$ cat config.mk
export PLATFORM = ihp-sg13g2
export DESIGN_NAME = cruise_speed_ctrl
export DESIGN_NICKNAME = d
export VERILOG_FILES = /design/src/rtl/cruise_speed_ctrl_pkg.sv /design/src/rtl/btn_edge.sv /design/src/rtl/cruise_speed_ctrl.sv
export SDC_FILE = /design/constraint.sdc
export NUM_CORES = 1
export LEC_CHECK = 0
export BUFFER_PORTS_ARGS = -buffer_cell sg13g2_buf_2
export CAP_MARGIN = 20
export CORE_AREA = 20 20 112 115
export CTS_BUF_LIST = sg13g2_buf_8
export DETAILED_ROUTE_END_ITERATION = 16
export DIE_AREA = 0 0 132 135
export GPL_TIMING_DRIVEN = 1
export PLACE_DENSITY = 0.52
export SLEW_MARGIN = 20
export SYNTH_ARGS = -nofsm -noshare
export SYNTH_HDL_FRONTEND = slang
export SYNTH_SLANG_ARGS = --single-unit
$ cat constraint.sdc
create_clock -name clk -period 1.4 [get_ports clk]
set_clock_uncertainty 0.05 [all_clocks]
set_input_delay 0.14 -clock clk [delete_from_list [all_inputs] [get_ports clk]]
set_output_delay 0.14 -clock clk [all_outputs]
set_load 0.05 [all_outputs]
$ cat src/rtl/cruise_speed_ctrl_pkg.sv
// ---------------------------------------------------------------------------
// cruise_speed_ctrl_pkg
// Shared definitions for the cruise speed controller.
//   state_e             : FSM state encoding, also driven out on the state port
//   DEF_MIN_SPEED       : default lowest engageable/holdable cruise speed
//   DEF_MAX_SPEED       : default highest engageable/holdable cruise speed
//   DEF_STEP_CYCLES     : default throttle pulse period in clocks
// ---------------------------------------------------------------------------
package cruise_speed_ctrl_pkg;

  typedef enum logic [1:0] {
    ST_OFF     = 2'd0,
    ST_IDLE    = 2'd1,
    ST_CRUISE  = 2'd2,
    ST_SUSPEND = 2'd3
  } state_e;

  localparam logic [7:0] DEF_MIN_SPEED   = 8'd45;
  localparam logic [7:0] DEF_MAX_SPEED   = 8'd200;
  localparam int unsigned DEF_STEP_CYCLES = 4;

endpackage

$ cat src/rtl/btn_edge.sv
// ---------------------------------------------------------------------------
// btn_edge
// Registers a raw button level and flags its rising edge.
//   clk    : system clock
//   rst_n  : asynchronous active-low reset (clears the level history)
//   btn_i  : raw button level
//   edge_o : one-cycle pulse when the registered level goes 0 -> 1
// Because the history resets to 0, a button held through reset release
// yields exactly one edge right after the first clock.
// ---------------------------------------------------------------------------
module btn_edge (
  input  logic clk,
  input  logic rst_n,
  input  logic btn_i,
  output logic edge_o
);

  logic level_q;
  logic prev_q;

  // NOTE: sequential state uses non-blocking assignments only, and the
  // asynchronous reset sits in the sensitivity list so it acts without a clock.
  always_ff @(posedge clk or negedge rst_n) begin
    if (!rst_n) begin
      level_q <= 1'b0;
      prev_q  <= 1'b0;
    end else begin
      level_q <= btn_i;
      prev_q  <= level_q;
    end
  end

  assign edge_o = level_q & ~prev_q;

endmodule

$ cat src/rtl/cruise_speed_ctrl.sv
// ---------------------------------------------------------------------------
// cruise_speed_ctrl
// Cruise control FSM: holds a target speed and issues throttle step requests
// from an external magnitude compare of speed vs. cruise_speed.
//   clk, rst_n                    : clock, asynchronous active-low reset
//   sw_on, sw_off                 : power switch levels (sw_off dominates)
//   set/resume/inc/dec_btn        : raw button levels, acted on at rising edge
//   brake                         : brake pedal level
//   speed                         : current vehicle speed
//   gt, eq, lt                    : speed >, =, < cruise_speed (external)
//   cruise_speed                  : held target speed (compare B operand)
//   throttle_up, throttle_down    : registered single-cycle step requests
//   engaged                       : high only in CRUISE
//   state                         : encoded FSM state
// ---------------------------------------------------------------------------
module cruise_speed_ctrl
  import cruise_speed_ctrl_pkg::*;
#(
  parameter logic [7:0]  MIN_SPEED   = DEF_MIN_SPEED,
  parameter logic [7:0]  MAX_SPEED   = DEF_MAX_SPEED,
  parameter int unsigned STEP_CYCLES = DEF_STEP_CYCLES
) (
  input  logic       clk,
  input  logic       rst_n,
  input  logic       sw_on,
  input  logic       sw_off,
  input  logic       set_btn,
  input  logic       resume_btn,
  input  logic       inc_btn,
  input  logic       dec_btn,
  input  logic       brake,
  input  logic [7:0] speed,
  input  logic       gt,
  input  logic       eq,
  input  logic       lt,
  output logic [7:0] cruise_speed,
  output logic       throttle_up,
  output logic       throttle_down,
  output logic       engaged,
  output logic [1:0] state
);

  localparam int CW = (STEP_CYCLES > 1) ? $clog2(STEP_CYCLES) : 1;
  localparam logic [CW-1:0] CNT_LAST = CW'(STEP_CYCLES - 1);

  logic set_e, resume_e, inc_e, dec_e;

  btn_edge u_set    (.clk(clk), .rst_n(rst_n), .btn_i(set_btn),    .edge_o(set_e));
  btn_edge u_resume (.clk(clk), .rst_n(rst_n), .btn_i(resume_btn), .edge_o(resume_e));
  btn_edge u_inc    (.clk(clk), .rst_n(rst_n), .btn_i(inc_btn),    .edge_o(inc_e));
  btn_edge u_dec    (.clk(clk), .rst_n(rst_n), .btn_i(dec_btn),    .edge_o(dec_e));

  state_e        state_q, state_d;
  logic [7:0]    cs_q, cs_d;
  logic [CW-1:0] cnt_q, cnt_d;
  logic          up_q, up_d, dn_q, dn_d, eng_q, eng_d;
  logic          speed_ok;
  logic          stay_cruise;

  assign speed_ok = (speed >= MIN_SPEED) && (speed <= MAX_SPEED);

  // NOTE: every variable gets a default at the top of the block so no path
  // leaves it unassigned and no latch is inferred.
  always_comb begin
    state_d = state_q;
    cs_d    = cs_q;
    // Only the highest-priority event present is considered; a lower one in
    // the same cycle is dropped even if the higher one has no effect here.
    if (sw_off) begin
      state_d = ST_OFF;
      cs_d    = 8'd0;
    end else begin
      unique case (state_q)
        ST_OFF: begin
          if (sw_on) state_d = ST_IDLE;
        end
        ST_IDLE: begin
          if (!brake && set_e && speed_ok) begin
            state_d = ST_CRUISE;
            cs_d    = speed;
          end
        end
        ST_CRUISE: begin
          if (brake) begin
            state_d = ST_SUSPEND;
          end else if (set_e || resume_e) begin
            state_d = ST_CRUISE;
          end else if (inc_e) begin
            cs_d = (cs_q >= MAX_SPEED) ? MAX_SPEED : cs_q + 8'd1;
          end else if (dec_e) begin
            cs_d = (cs_q <= MIN_SPEED) ? MIN_SPEED : cs_q - 8'd1;
          end
        end
        ST_SUSPEND: begin
          if (brake) begin
            state_d = ST_SUSPEND;
          end else if (set_e) begin
            if (speed_ok) begin
              state_d = ST_CRUISE;
              cs_d    = speed;
            end
          end else if (resume_e && (cs_q != 8'd0)) begin
            state_d = ST_CRUISE;
          end
        end
        default: state_d = ST_OFF;
      endcase
    end
  end

  // The step counter only runs while cruise is held across the edge, so it
  // restarts from 0 on entry and pulses cannot leak out of CRUISE.
  assign stay_cruise = (state_q == ST_CRUISE) && (state_d == ST_CRUISE);

  always_comb begin
    cnt_d = '0;
    up_d  = 1'b0;
    dn_d  = 1'b0;
    eng_d = (state_d == ST_CRUISE);
    if (stay_cruise && !eq) begin
      cnt_d = (cnt_q == CNT_LAST) ? '0 : cnt_q + CW'(1);
      up_d  = (cnt_q == CNT_LAST) && lt;
      dn_d  = (cnt_q == CNT_LAST) && gt && !lt;
    end
  end

  always_ff @(posedge clk or negedge rst_n) begin
    if (!rst_n) begin
      state_q <= ST_OFF;
      cs_q    <= 8'd0;
      cnt_q   <= '0;
      up_q    <= 1'b0;
      dn_q    <= 1'b0;
      eng_q   <= 1'b0;
    end else begin
      state_q <= state_d;
      cs_q    <= cs_d;
      cnt_q   <= cnt_d;
      up_q    <= up_d;
      dn_q    <= dn_d;
      eng_q   <= eng_d;
    end
  end

  assign cruise_speed  = cs_q;
  assign throttle_up   = up_q;
  assign throttle_down = dn_q;
  assign engaged       = eng_q;
  assign state         = state_q;

endmodule

* Word level (Yosys, flattened, before mapping)
Index checks and enable logic that the tools add are counted.
** Storage, ports and cells
- Bits in registers :: 23
- Input port bits :: 20
- Output and inout port bits :: 13
- Logic and storage cells :: 84
** Operators by class
- $add $sub $neg :: 3
- $lt $le $gt $ge :: 4
- Equal/unequal tests :: 12
- Multiplexer cells :: 26
- Bitwise logic cells :: 8
- Reductions and logical operators :: 17
** Operator list (count)
- $mux W8 :: 11
- $pmux W8 S3 :: 1
- $mux W2 :: 11
- $ne A3 B3 Y1 const B :: 6
- $logic_and A1 B1 Y1 :: 9
- $add A8 B1 Y8 const B :: 1
- $eq A2 B2 Y1 const B :: 4
- $ge A8 B6 Y1 const B :: 1
- $ge A8 B8 Y1 const B :: 1
- $le A8 B6 Y1 const B :: 1
- $le A8 B8 Y1 const B :: 1
- $pmux W2 S4 :: 1
- $reduce_and A8 Y1 :: 1
- $reduce_bool A8 Y1 :: 1
- $sub A8 B1 Y8 const B :: 1
- $and A1 B1 Y1 :: 4
- $ne A4 B4 Y1 const B :: 1
- $not A1 Y1 :: 4
- $reduce_bool A4 Y1 :: 1
- $logic_not A1 Y1 :: 3
- $add A2 B1 Y2 const B :: 1
- $eq A2 B1 Y1 const B :: 1
- $logic_not A2 Y1 :: 1
- $mux W1 :: 2
- $logic_or A1 B1 Y1 :: 1

* Logic depth before layout (Yosys ltp)
Gate-level depths: netlist of run 1.
- Depth in word-level cells :: 12
- Gate-level depth with buffers :: 7
- Gate-level depth less buffers :: 6

* Hierarchy
From an unflattened synthesis of run 1, not the netlist that was laid out.
** Second synthesis, totals
- Cells, all modules :: 175
- Area total of the unflattened synthesis :: 2638.0 µm²
** Modules (own cells, without submodules)
- cruise_speed_ctrl :: instances 1, cells an instance 163, area an instance 2195.3 µm², sequential area each 734.8 µm²
- btn_edge :: instances 4, cells an instance 3, area an instance 110.7 µm², sequential area each 98.0 µm²

* Worst setup path after synthesis of run 1
No wires, ideal clock.
- Kind :: register to register
- From :: register state_q[1] (netlist: state[1])
- To :: register cs_q[3] (netlist: cruise_speed[3])
- Library setup time :: 138 ps
- Arrival :: 1180 ps
- Required time :: 1212 ps
- Path slack :: 32 ps
- Stages on the path, launching flop included :: 7
- Buffers on the path :: 1
- Clock period less this slack :: 1368 ps
- Cells stage by stage :: dfrbpq_1 -> nor2b_2 -> nand2_1 -> o21ai_1 -> o21ai_1 -> buf_4 -> a221oi_1
** On the way
- Word-level cells in the longest chain between the ends :: 3
- Elaborated cells on any way between the ends :: 14
- Classes of those cells :: eq/ne: 10; mux: 2; reduce/logical: 2
** Ends and longest elaborated chain
- from (decl) :: RTL line cruise_speed_ctrl.sv:53 : state_e state_q, state_d;
- from (signal assigned) :: RTL line cruise_speed_ctrl.sv:136 : state_q <= state_d;
- $eq A2 B2 Y1 or $eq A2 B1 Y1 (tied branches) :: RTL line cruise_speed_ctrl.sv:73 : unique case (state_q)
- $ne A4 B4 Y1 (no source line) (tied with other cells)
- $reduce_and A8 Y1 (no source line) or $mux W8 (tied branches)
- to (signal assigned) :: RTL line cruise_speed_ctrl.sv:137 : cs_q <= cs_d;
- to (decl) :: RTL line cruise_speed_ctrl.sv:54 : logic [7:0] cs_q, cs_d;
Parallel ways exist; a longest one is shown, timed or not.
A chain may end at the register's enable or synchronous reset.

* Worst setup path in the final report of run 1
- From :: register cs_q[4] (netlist: cruise_speed[4])
- To :: register cs_q[2] (netlist: cruise_speed[2])
** On the way
- Word-level cells in the longest chain between the ends :: 8
- Elaborated cells on any way between the ends :: 10
- Classes of those cells :: order compare: 2; mux: 8
** Ends and longest elaborated chain
- $le A8 B6 Y1 :: RTL line cruise_speed_ctrl.sv:91 : cs_d = (cs_q <= MIN_SPEED) ? MIN_SPEED : cs_q - 8'd1;
- $mux W8 :: RTL line cruise_speed_ctrl.sv:91
- $mux W8 :: RTL line cruise_speed_ctrl.sv:90 : end else if (dec_e) begin
- $mux W8 (*) :: RTL line cruise_speed_ctrl.sv:88 : end else if (inc_e) begin
- $mux W8 (*) :: RTL line cruise_speed_ctrl.sv:86 : end else if (set_e || resume_e) begin
- $mux W8 (*) :: RTL line cruise_speed_ctrl.sv:84 : if (brake) begin
- $pmux W8 S3 (*) :: RTL line cruise_speed_ctrl.sv:73
- $mux W8 (*) :: RTL line cruise_speed_ctrl.sv:69 : if (sw_off) begin
Every way passes the cells marked *; elsewhere a longest branch is shown, timed or not. The select of a mux whose other input is x is not followed.

==> flow_metrics.env, run 1 <==
export IMPL_outcome="completed"
export IMPL_grt_max_degree=9
export IMPL_num_io_pins=33
export IMPL_max_stage_delay_ns=0.25
export IMPL_yosys_area_top_type="dfrbpq_1"
export IMPL_cts_hold_fix_buffers=0
export IMPL_critPathArrivalTime_ns=1.27
export IMPL_cts_setup_buffers=0
export IMPL_detailedRoute_firstIterationViolations=49
export IMPL_clkLatencyLatePin_ns=0.14
export IMPL_share_of_the_synthesized_area_in_the_top_cell_type_pct=46.11
export IMPL_seq_power_share_pct=62.0
export IMPL_worstPathCellList="buf_1, nand2_1, nand3_1, nand3_1, a22oi_1, a221oi_1, or2_1"
export IMPL_die_area_sq_um=17820
export IMPL_synth_fp_nets=180
export IMPL_post_cts_resized=0
export IMPL_power_leakage_nw=346.1
export IMPL_critical_path_top_delay_family="simple AND/OR/NAND/NOR gates"
export IMPL_dieHeight_microns=135
export IMPL_htree_levels=2
export IMPL_comb_power_share_pct=8.3
export IMPL_drcViolationCount=0
export IMPL_clockBufferDepth=2
export IMPL_vias=1309
export IMPL_critPathKind="reg2reg"
export IMPL_sw_frac_of_total_pct=17.16
export IMPL_routedWlPerCell_microns=25.75
export IMPL_synth_seq_area_share_pct=46.11
export IMPL_buffer_ports_inserted=32
export IMPL_required_ns=1.38
export IMPL_max_fanout_violation_count=0
export IMPL_cp_num_buf_inv=1
export IMPL_yosys_cell_types_count=32
export IMPL_synth_area_sq_um=2444
export IMPL_maximum_vdd_ir_drop_uv=6271
export IMPL_vias_in_the_first_global_route=1358
export IMPL_antenna_found_initial=0
export IMPL_crit_path_start_kind="register"
export IMPL_routed_via_density=6.175
export IMPL_detailed_place_hpwl_microns=4419
export IMPL_timing_worst_slew_pin_value_ns=0.3319
export IMPL_max_freq_mhz=774.5
export IMPL_hold_start="set_btn"
export IMPL_slew_limit_headroom_pct=86.76
export IMPL_critPathSlowestCell="nand3_1"
export IMPL_final_period_utilization_pct=92.22
export IMPL_reg2reg_from="cruise_speed[4]$_DFFE_PN0P_"
export IMPL_die_width_microns=132
export IMPL_syn2layout_area_growth_pct=20.34
export IMPL_slew_violations=0
export IMPL_core_region_area_sq_um=8317
export IMPL_timing_critical_path_to_type="register"
export IMPL_rsz0062_at_grt="no"
export IMPL_antenna_diode_count=0
export IMPL_crit_start="cruise_speed[4]$_DFFE_PN0P_"
export IMPL_path_max_fanout=6
export IMPL_finalWeightedCongestion=0.5351
export IMPL_drt_first_pass_iters=4
export IMPL_tns_ns=0
export IMPL_syn_instance_count=160
export IMPL_p_int_mw=1.218
export IMPL_finalSetupViolations=0
export IMPL_critPathMostFrequentCell="nand3_1"
export IMPL_p_switching_uw=252.4
export IMPL_ys_warnings_count=1
export IMPL_global_route_overflow_total=0
export IMPL_num_rows=24
export IMPL_cts_buffers=5
export IMPL_finalNetCount=233
export IMPL_synth_cells_most_frequent="23 x dfrbpq_1, 17 x o21ai_1, 13 x a21oi_1, 12 x nor2_1, 11 x nand2_1"
export IMPL_final_util_pct=35.36
export IMPL_first_pass_grt_wire_length_microns=8589
export IMPL_initial_core_util_pct=29.38
export IMPL_hold_viol=0
export IMPL_groute_usage_overall_pct=4.428
export IMPL_power_share_clock_pct=29.6
export IMPL_fillerInstances=561
export IMPL_drt_total_wl_microns=5458
export IMPL_clockRootBuffer="buf_8"
export IMPL_timing_final_crit_period_ns=1.291
export IMPL_cellPowerDensity_nw_per_um2=500.0
export IMPL_antenna_violating_nets_post_route=0
export IMPL_clkSlewWorstSetupHoldPaths_ns=0.03
export IMPL_synth_top_flop_cell="dfrbpq_1"
export IMPL_yosys_cell_count_top_type="dfrbpq_1"
export IMPL_synthTopCellsByArea="dfrbpq_1 46%, o21ai_1 6.3%, a21oi_1 4.8%, nor2_1 3.6%, nand3_1 3.3%"
export IMPL_synth_area_per_cell_sq_um=15.27
export IMPL_drive_above_1_share_pct=22.64
export IMPL_cts_tree="done"
export IMPL_well_tap_count=0
export IMPL_worstHoldPathType="in2reg"
export IMPL_cts_sinks=23
export IMPL_postSynthRegisterBits=23
export IMPL_max_cap_violations=0
## kinds of logic after synthesis
group | count (synthesis) | synth area share (%)
simple gates | 76 | 28.44
compound gates | 41 | 16.92
mux | 2 | 1.559
buf+inv | 14 | 4.603
flops | 23 | 46.11
xor+xnor | 4 | 2.376
## power by group through the flow
stage          Sequential (mW)  Combinational (mW)  Clock, mW
3_5_place_dp             0.920               0.124          0
4_1_cts                  0.912               0.124      0.450
3_3_place_gp             0.920               0.124          0
2_1_floorplan            0.931              0.0561          0
6_report                 0.912               0.123      0.436
5_1_grt                  0.914               0.135      0.478
## worst paths after layout
| kind | endpoint | slack (ns) | depth (start not counted) |
|---|---|---|---|
| min reg2reg | u_set.prev_q$_DFF_PN0_ | 0.15 | 0 |
| min in group asynchronous | cnt_q[0]$_DFF_PN0_ | 0.19 | 1 |
| max | cruise_speed[2]$_DFFE_PN0P_ | 0.11 | 7 |
| max reg2reg | cruise_speed[2]$_DFFE_PN0P_ | 0.11 | 7 |
| max in group asynchronous | u_inc.level_q$_DFF_PN0_ | 0.78 | 3 |
| min | u_set.level_q$_DFF_PN0_ | 0.03 | 1 |
## final cells by class
| class | count | area (sq um) | share of cell area (%) |
|---|---|---|---|
| inverter | 9 | 50.80 | 1.727 |
| clock inverter | 1 | 5.443 | 0.1851 |
| sequential | 23 | 1127 | 38.31 |
| multi-input combinational | 123 | 1205 | 40.96 |
| timing repair buffer | 51 | 435.5 | 14.81 |
| clock buffer | 5 | 117.9 | 4.010 |
## per-stage QoR
step | worst slack [ns] | total power, mW | hold slack (ns) | instances | area [sq um]
floorplan | 0.03225 | 0.9873 | 0.1222 | 160 | 2444
global placement | 0.1054 | 1.044 | 0.1466 | 206 | 2818
detailed placement | 0.09882 | 1.043 | 0.1482 | 206 | 2818
CTS | 0.1269 | 1.486 | 0.02734 | 212 | 2941
global route | 0.009328 | 1.527 | 0.02655 | 212 | 2941
finish | 0.1089 | 1.471 | 0.03482 | 212 | 2941
## per-layer routing
layer,share of wire [%],up-vias,global-route usage [%],routed length (microns)
Metal5,0,-,0,0
Metal4,1.8,0,0,100
Metal1,-,693,-,-
Metal3,49,27,7.612,2675
Metal2,49,589,10.48,2683
## registers in the layout, indices dropped and copies added (netlist names)
name,cells
u_resume.level_q,1
cnt_q,2
u_dec.level_q,1
u_set.prev_q,1
state,2
u_inc.prev_q,1
throttle_down,1
u_resume.prev_q,1
throttle_up,1
u_set.level_q,1
u_dec.prev_q,1
engaged,1
cruise_speed,8
u_inc.level_q,1
## placed cells by master (no fill, tap or decap), drive strengths merged
cell type,Yosys,layout
or3,2,2
and4,1,1
or2,4,4
o21ai,17,17
mux2,2,2
a21oi,13,13
xor2,1,1
xnor2,3,3
buf,5,56
and3,1,1
and2,6,6
a22oi,4,4
nor3,9,9
nor4,2,2
nand3,9,9
nor2b,6,6
or4,1,1
nand3b,1,1
a21o,2,2
inv,9,10
nor2,12,12
a221oi,5,5
nand2b,5,5
nand2,13,13
dfrbpq,23,23
nand4,4,4
No activity file was read; power rests on OpenSTA's default activity.
==> run 2: changes to the inputs <==
--- a/config.mk
+++ b/config.mk
@@ -12,5 +12,5 @@
 export DETAILED_ROUTE_END_ITERATION = 16
 export DIE_AREA = 0 0 132 135
-export GPL_TIMING_DRIVEN = 1
+export GPL_TIMING_DRIVEN = 0
 export PLACE_DENSITY = 0.52
 export SLEW_MARGIN = 20
==> constraint.sdc (replaced) <==
create_clock -name clk -period 1.4 [get_ports clk]
set_clock_uncertainty 0.05 [all_clocks]
set_input_delay 0.21 -clock clk [delete_from_list [all_inputs] [get_ports clk]]
set_output_delay 0.21 -clock clk [all_outputs]
set_load 0.05 [all_outputs]
==> flow_metrics.env, run 2 (synthesis gave the netlist of run 1 again) <==
export IMPL_cts_sinks=23
export IMPL_critPathArrivalTime_ns=1.31
export IMPL_largest_reg_flops=8
export IMPL_antenna_diode_count=0
export IMPL_global_route_overflow_total=0
export IMPL_well_tap_count=0
export IMPL_cts_hold_fix_buffers=0
export IMPL_hold_path_cell_count=1
export IMPL_groute_usage_overall_pct=4.451
export IMPL_drcViolationCount=0
export IMPL_outcome="completed"
export IMPL_grt_max_degree=9
export IMPL_reg2reg_depth=8
export IMPL_dieHeight_microns=135
export IMPL_layout_commonest_cell="buf_2"
export IMPL_critPathKind="in2reg"
export IMPL_antenna_found_initial=0
export IMPL_drt_total_wl_microns=5607
export IMPL_placed_cells=199
export IMPL_critPathMostFrequentCell="o21ai_1"
export IMPL_report_power_total_mw=1.468
export IMPL_rsz0062_at_grt="no"
export IMPL_vias_in_the_first_global_route=1320
export IMPL_worstPathCellList="buf_2, or2_1, o21ai_1, a221oi_1, o21ai_1, buf_1, mux2_2, and2_1"
export IMPL_cellPowerDensity_nw_per_um2=485.5
export IMPL_worstHoldPathType="in2reg"
export IMPL_power_leakage_nw=341.9
export IMPL_layout_common_cells="35 x buf_2, 21 x dfrbpq_1, 17 x o21ai_1"
export IMPL_max_stage_delay_ns=0.21
export IMPL_timing_final_crit_period_ns=1.335
export IMPL_finalSetupViolations=0
export IMPL_cp_num_buf_inv=2
export IMPL_cts_tree="done"
export IMPL_num_io_pins=33
export IMPL_max_freq_mhz=749.0
export IMPL_core_region_area_sq_um=8317
export IMPL_crit_path_start_kind="primary input"
export IMPL_required_ns=1.38
export IMPL_critPathSlowestCell="o21ai_1"
export IMPL_hold_start="set_btn"
export IMPL_finalNonFillerCells=215
export IMPL_hold_viol=0
export IMPL_path_max_fanout=3
export IMPL_final_setup_worst_slack_ns=0.06480
export IMPL_drive_above_1_share_pct=26.05
export IMPL_finalWeightedCongestion=0.5295
export IMPL_regToRegSetupSlack_ns=0.08
export IMPL_num_rows=24
export IMPL_slew_violations=0
export IMPL_clockRootBuffer="buf_8"
export IMPL_detailedRoute_firstIterationViolations=71
export IMPL_worstReg2RegEnd="cruise_speed[5]$_DFFE_PN0P_"
export IMPL_final_period_utilization_pct=95.37
export IMPL_detailed_place_hpwl_microns=4471
export IMPL_antenna_violating_nets_post_route=0
export IMPL_clkSlewWorstSetupHoldPaths_ns=0.03
export IMPL_die_width_microns=132
export IMPL_maximum_vdd_ir_drop_uv=3639
export IMPL_routedWlPerCell_microns=26.08
export IMPL_slew_limit_headroom_pct=89.12
export IMPL_finalNetCount=236
export IMPL_clockBufferDepth=2
export IMPL_routed_via_density=6.056
export IMPL_clkLatencyLatePin_ns=0.14
export IMPL_critical_path_top_delay_family="compound AO/OA/AOI/OAI gates"
export IMPL_timing_critical_path_to_type="register"
export IMPL_detailedPlace_worstSlack_ns=-0.3743
export IMPL_timing_worst_slew_pin_value_ns=0.2729
export IMPL_cts_buffers=5
export IMPL_holdPathEnd="u_set.level_q$_DFF_PN0_"
export IMPL_drt_first_pass_iters=4
export IMPL_vias=1302
export IMPL_first_pass_grt_wire_length_microns=8625
export IMPL_syn2layout_area_growth_pct=23.68
export IMPL_max_fanout_violation_count=0
export IMPL_max_cap_violations=0
export IMPL_reg2reg_from="cruise_speed[1]$_DFFE_PN0P_"
export IMPL_htree_levels=2
export IMPL_buffer_ports_inserted=31
export IMPL_initial_core_util_pct=29.38
export IMPL_die_area_sq_um=17820
## run 2: changes by cell type in the layout (fill, tap and decap cells not counted), sizes merged
cell  before  now
buf       56   59
## run 2: layer usage
metal | wire length (microns) | up-vias | GRT usage (%)
Metal5 | 0 | - | 0
Metal4 | 150 | 0 | 0
Metal3 | 2745 | 31 | 7.849
Metal2 | 2711 | 571 | 10.26
Metal1 | - | 700 | -
## run 2: worst max path at each step
stage                                     start                     endpoint  slack (ns)  depth (start not counted)
finish                                 speed[1]  cruise_speed[1]$_DFFE_PN0P_        0.06                          8
global route        cruise_speed[1]$_DFFE_PN0P_  cruise_speed[5]$_DFFE_PN0P_       0.009                          8
CTS                 cruise_speed[1]$_DFFE_PN0P_  cruise_speed[7]$_DFFE_PN0P_       0.005                          8
detailed placement                     speed[1]  cruise_speed[6]$_DFFE_PN0P_       -0.37                          9
global placement                       speed[1]  cruise_speed[6]$_DFFE_PN0P_       -0.21                          8
floorplan                    state[1]$_DFF_PN0_  cruise_speed[3]$_DFFE_PN0P_        0.03                          6
## run 2: power breakdown
group	internal (mW)	switching, mW	total [mW]
clock network	0.265	0.160	0.426
logic	0.0531	0.0750	0.128
registers	0.903	0.0101	0.913
## run 2: metrics by stage
step | area, sq um | setup TNS, ns | hold WS [ns] | util [%]
floorplan | 2444 | 0 | 0.1411 | -
global placement | 2725 | -1.387 | 0.1466 | 32.77
detailed placement | 2783 | -2.223 | 0.1466 | 33.46
CTS | 2939 | 0 | 0.09627 | 35.34
global route | 3023 | 0 | 0.09377 | 36.34
finish | 3023 | 0 | 0.1045 | 36.34
## run 2: timing repair
action | in CTS | in global routing
setup buffers | 3 | 7
pin swaps | 1 | 5
resized for setup | 3 | 6
endpoints found under the setup margin | 9 | 7
## run 2: area by class of cell
type,instances,area (sq um)
clock buffers,5,117.9
clock inverters,1,5.443
plain buffers,5,61.69
repair buffers,49,431.8
inverters,9,50.80
fillers,562,5294
flip-flops and latches,23,1130
multi-input cells,123,1225
## run 2: worst register-to-register path: stages (launching register included)
cell      delay (ns)
dfrbpq_1        0.17
buf_2           0.08
buf_1           0.15
nor4_1          0.29
a21oi_1         0.13
a21oi_1         0.08
a21oi_1         0.08
o21ai_1         0.11
a21oi_1         0.07
==> run 3: changes to the inputs <==
- CORE_AREA: 20 20 112 115 -> 20 20 122 105
- DIE_AREA: 0 0 132 135 -> 0 0 142 125
- PLACE_DENSITY: 0.52 -> 0.53
- SETUP_SLACK_MARGIN: default -> 0.2
==> flow_metrics.env, run 3 (synthesis gave the netlist of run 1 again) <==
export IMPL_cts_sinks=23
export IMPL_initial_core_util_pct=30.26
export IMPL_clockRootBuffer="buf_8"
export IMPL_num_io_pins=33
export IMPL_cp_num_buf_inv=4
export IMPL_final_util_pct=42.61
export IMPL_timing_critical_path_to_type="register"
export IMPL_final_period_utilization_pct=87.10
export IMPL_timing_worst_slew_pin_value_ns=0.2242
export IMPL_antenna_diode_count=0
export IMPL_critical_path_top_delay_family="simple AND/OR/NAND/NOR gates"
export IMPL_max_stage_delay_ns=0.17
export IMPL_die_area_sq_um=17750
export IMPL_groute_usage_overall_pct=4.452
export IMPL_power_leakage_nw=307.9
export IMPL_antenna_violating_nets_post_route=0
export IMPL_detailedRoute_firstIterationViolations=77
export IMPL_slew_violations=0
export IMPL_drt_first_pass_iters=4
export IMPL_finalNetCount=258
export IMPL_detailed_place_hpwl_microns=4316
export IMPL_required_ns=1.37
export IMPL_slew_limit_headroom_pct=91.06
export IMPL_well_tap_count=0
export IMPL_path_max_fanout=4
export IMPL_cts_tree="done"
export IMPL_num_rows=21
export IMPL_global_route_overflow_total=0
export IMPL_max_cap_violations=0
export IMPL_detailedPlace_worstSlack_ns=-0.3282
export IMPL_largest_reg_flops=8
export IMPL_routedWlPerCell_microns=24.75
export IMPL_tns_ns=0
export IMPL_htree_levels=2
export IMPL_routed_via_density=5.816
export IMPL_max_fanout_violation_count=0
export IMPL_ff_latch_area_sq_um=1141
export IMPL_layout_common_cells="41 x buf_2, 23 x buf_1, 17 x o21ai_1"
export IMPL_maximum_vdd_ir_drop_uv=4338
export IMPL_critPathSlowestCell="dfrbpq_1"
export IMPL_multi_input_area_sq_um=1295
export IMPL_antenna_found_initial=0
export IMPL_layout_commonest_cell="buf_2"
export IMPL_finalSetupViolations=0
export IMPL_clkLatencyLatePin_ns=0.14
export IMPL_crit_path_start_kind="register"
export IMPL_drcViolationCount=0
export IMPL_first_pass_grt_wire_length_microns=8848
export IMPL_clockBufferDepth=2
export IMPL_syn2layout_area_growth_pct=40.83
export IMPL_rsz0062_at_grt="yes"
export IMPL_vias_in_the_first_global_route=1418
export IMPL_finalWeightedCongestion=0.4810
export IMPL_cellPowerDensity_nw_per_um2=435.5
export IMPL_grt_max_degree=9
export IMPL_placed_cells=200
export IMPL_worstHoldPathType="in2reg"
export IMPL_detailed_place_area_sq_um=2838
export IMPL_hold_viol=0
export IMPL_outcome="completed"
export IMPL_final_area_sq_um=3442
export IMPL_critPathArrivalTime_ns=1.19
export IMPL_clkSlewWorstSetupHoldPaths_ns=0.03
export IMPL_buffer_ports_inserted=31
export IMPL_worstPathCellList="nor2b_2, nor4_2, o21ai_1, buf_1, buf_1, buf_1, buf_2, a221oi_1, or2_1"
export IMPL_timing_final_crit_period_ns=1.219
export IMPL_critPathKind="reg2reg"
export IMPL_final_setup_worst_slack_ns=0.1805
export IMPL_finalNonFillerCells=239
export IMPL_drt_total_wl_microns=5915
export IMPL_dieHeight_microns=125
export IMPL_hold_worst_slack_ns=0.1055
export IMPL_cts_hold_fix_buffers=0
export IMPL_vias=1390
export IMPL_drive_above_1_share_pct=36.82
export IMPL_max_freq_mhz=820.0
export IMPL_cts_buffers=5
export IMPL_fillerInstances=520
export IMPL_die_width_microns=142
export IMPL_report_power_total_mw=1.499
export IMPL_critPathMostFrequentCell="buf_1"
export IMPL_core_region_area_sq_um=8078
==> run 3: path summary, 6_finish.rpt <==
check | from | end | slack [ns] | cells past startpoint
min in group asynchronous | rst_n | u_resume.level_q$_DFF_PN0_ | 0.32 | 2
worst min register to register | u_set.level_q$_DFF_PN0_ | u_set.prev_q$_DFF_PN0_ | 0.16 | 0
worst min-delay path | dec_btn | u_dec.level_q$_DFF_PN0_ | 0.11 | 1
worst max register to register | u_set.level_q$_DFF_PN0_ | cruise_speed[2]$_DFFE_PN0P_ | 0.18 | 9
worst max-delay path | u_set.level_q$_DFF_PN0_ | cruise_speed[2]$_DFFE_PN0P_ | 0.18 | 9
max in group asynchronous | rst_n | cruise_speed[6]$_DFFE_PN0P_ | 0.69 | 3
==> run 3: area by class of cell <==
type / count / share of cell area, %
buffer: 5 / 2.056
clock buffer: 5 / 3.426
clock inverter: 3 / 0.4744
inverter: 9 / 1.476
multi-input combinational: 123 / 37.64
sequential: 23 / 33.16
timing repair buffer: 71 / 21.77
==> run 3: power breakdown <==
group	switching (mW)	internal, mW
Combinational	0.0823	0.0745
Sequential	0.00964	0.905
Clock	0.157	0.270
Total	0.249	1.25
==> run 3: worst register-to-register path, stage delays in order, from the launching register on <==
cell and delay (ns):
dfrbpq_1 0.17, nor2b_2 0.10, nor4_2 0.15, o21ai_1 0.10
buf_1 0.08, buf_1 0.06, buf_1 0.06, buf_2 0.08
a221oi_1 0.15, or2_1 0.11
==> run 3: routing by layer <==
layer / wire length (microns) / global-route usage [%] / vias up / part of all wire [%]
Metal4: 95 / 0 / 0 / 1.6
Metal2: 2982 / 9.690 / 624 / 50
Metal1: - / - / 743 / -
Metal3: 2836 / 8.232 / 23 / 48
Metal5: 0 / 0 / - / 0
==> run 3: what timing repair did <==
item / in CTS / in global routing
pin swaps: 15 / 15
gates resized for setup: 19 / 13
setup buffers: 24 / 7
endpoints found under the setup margin: 9 / 11
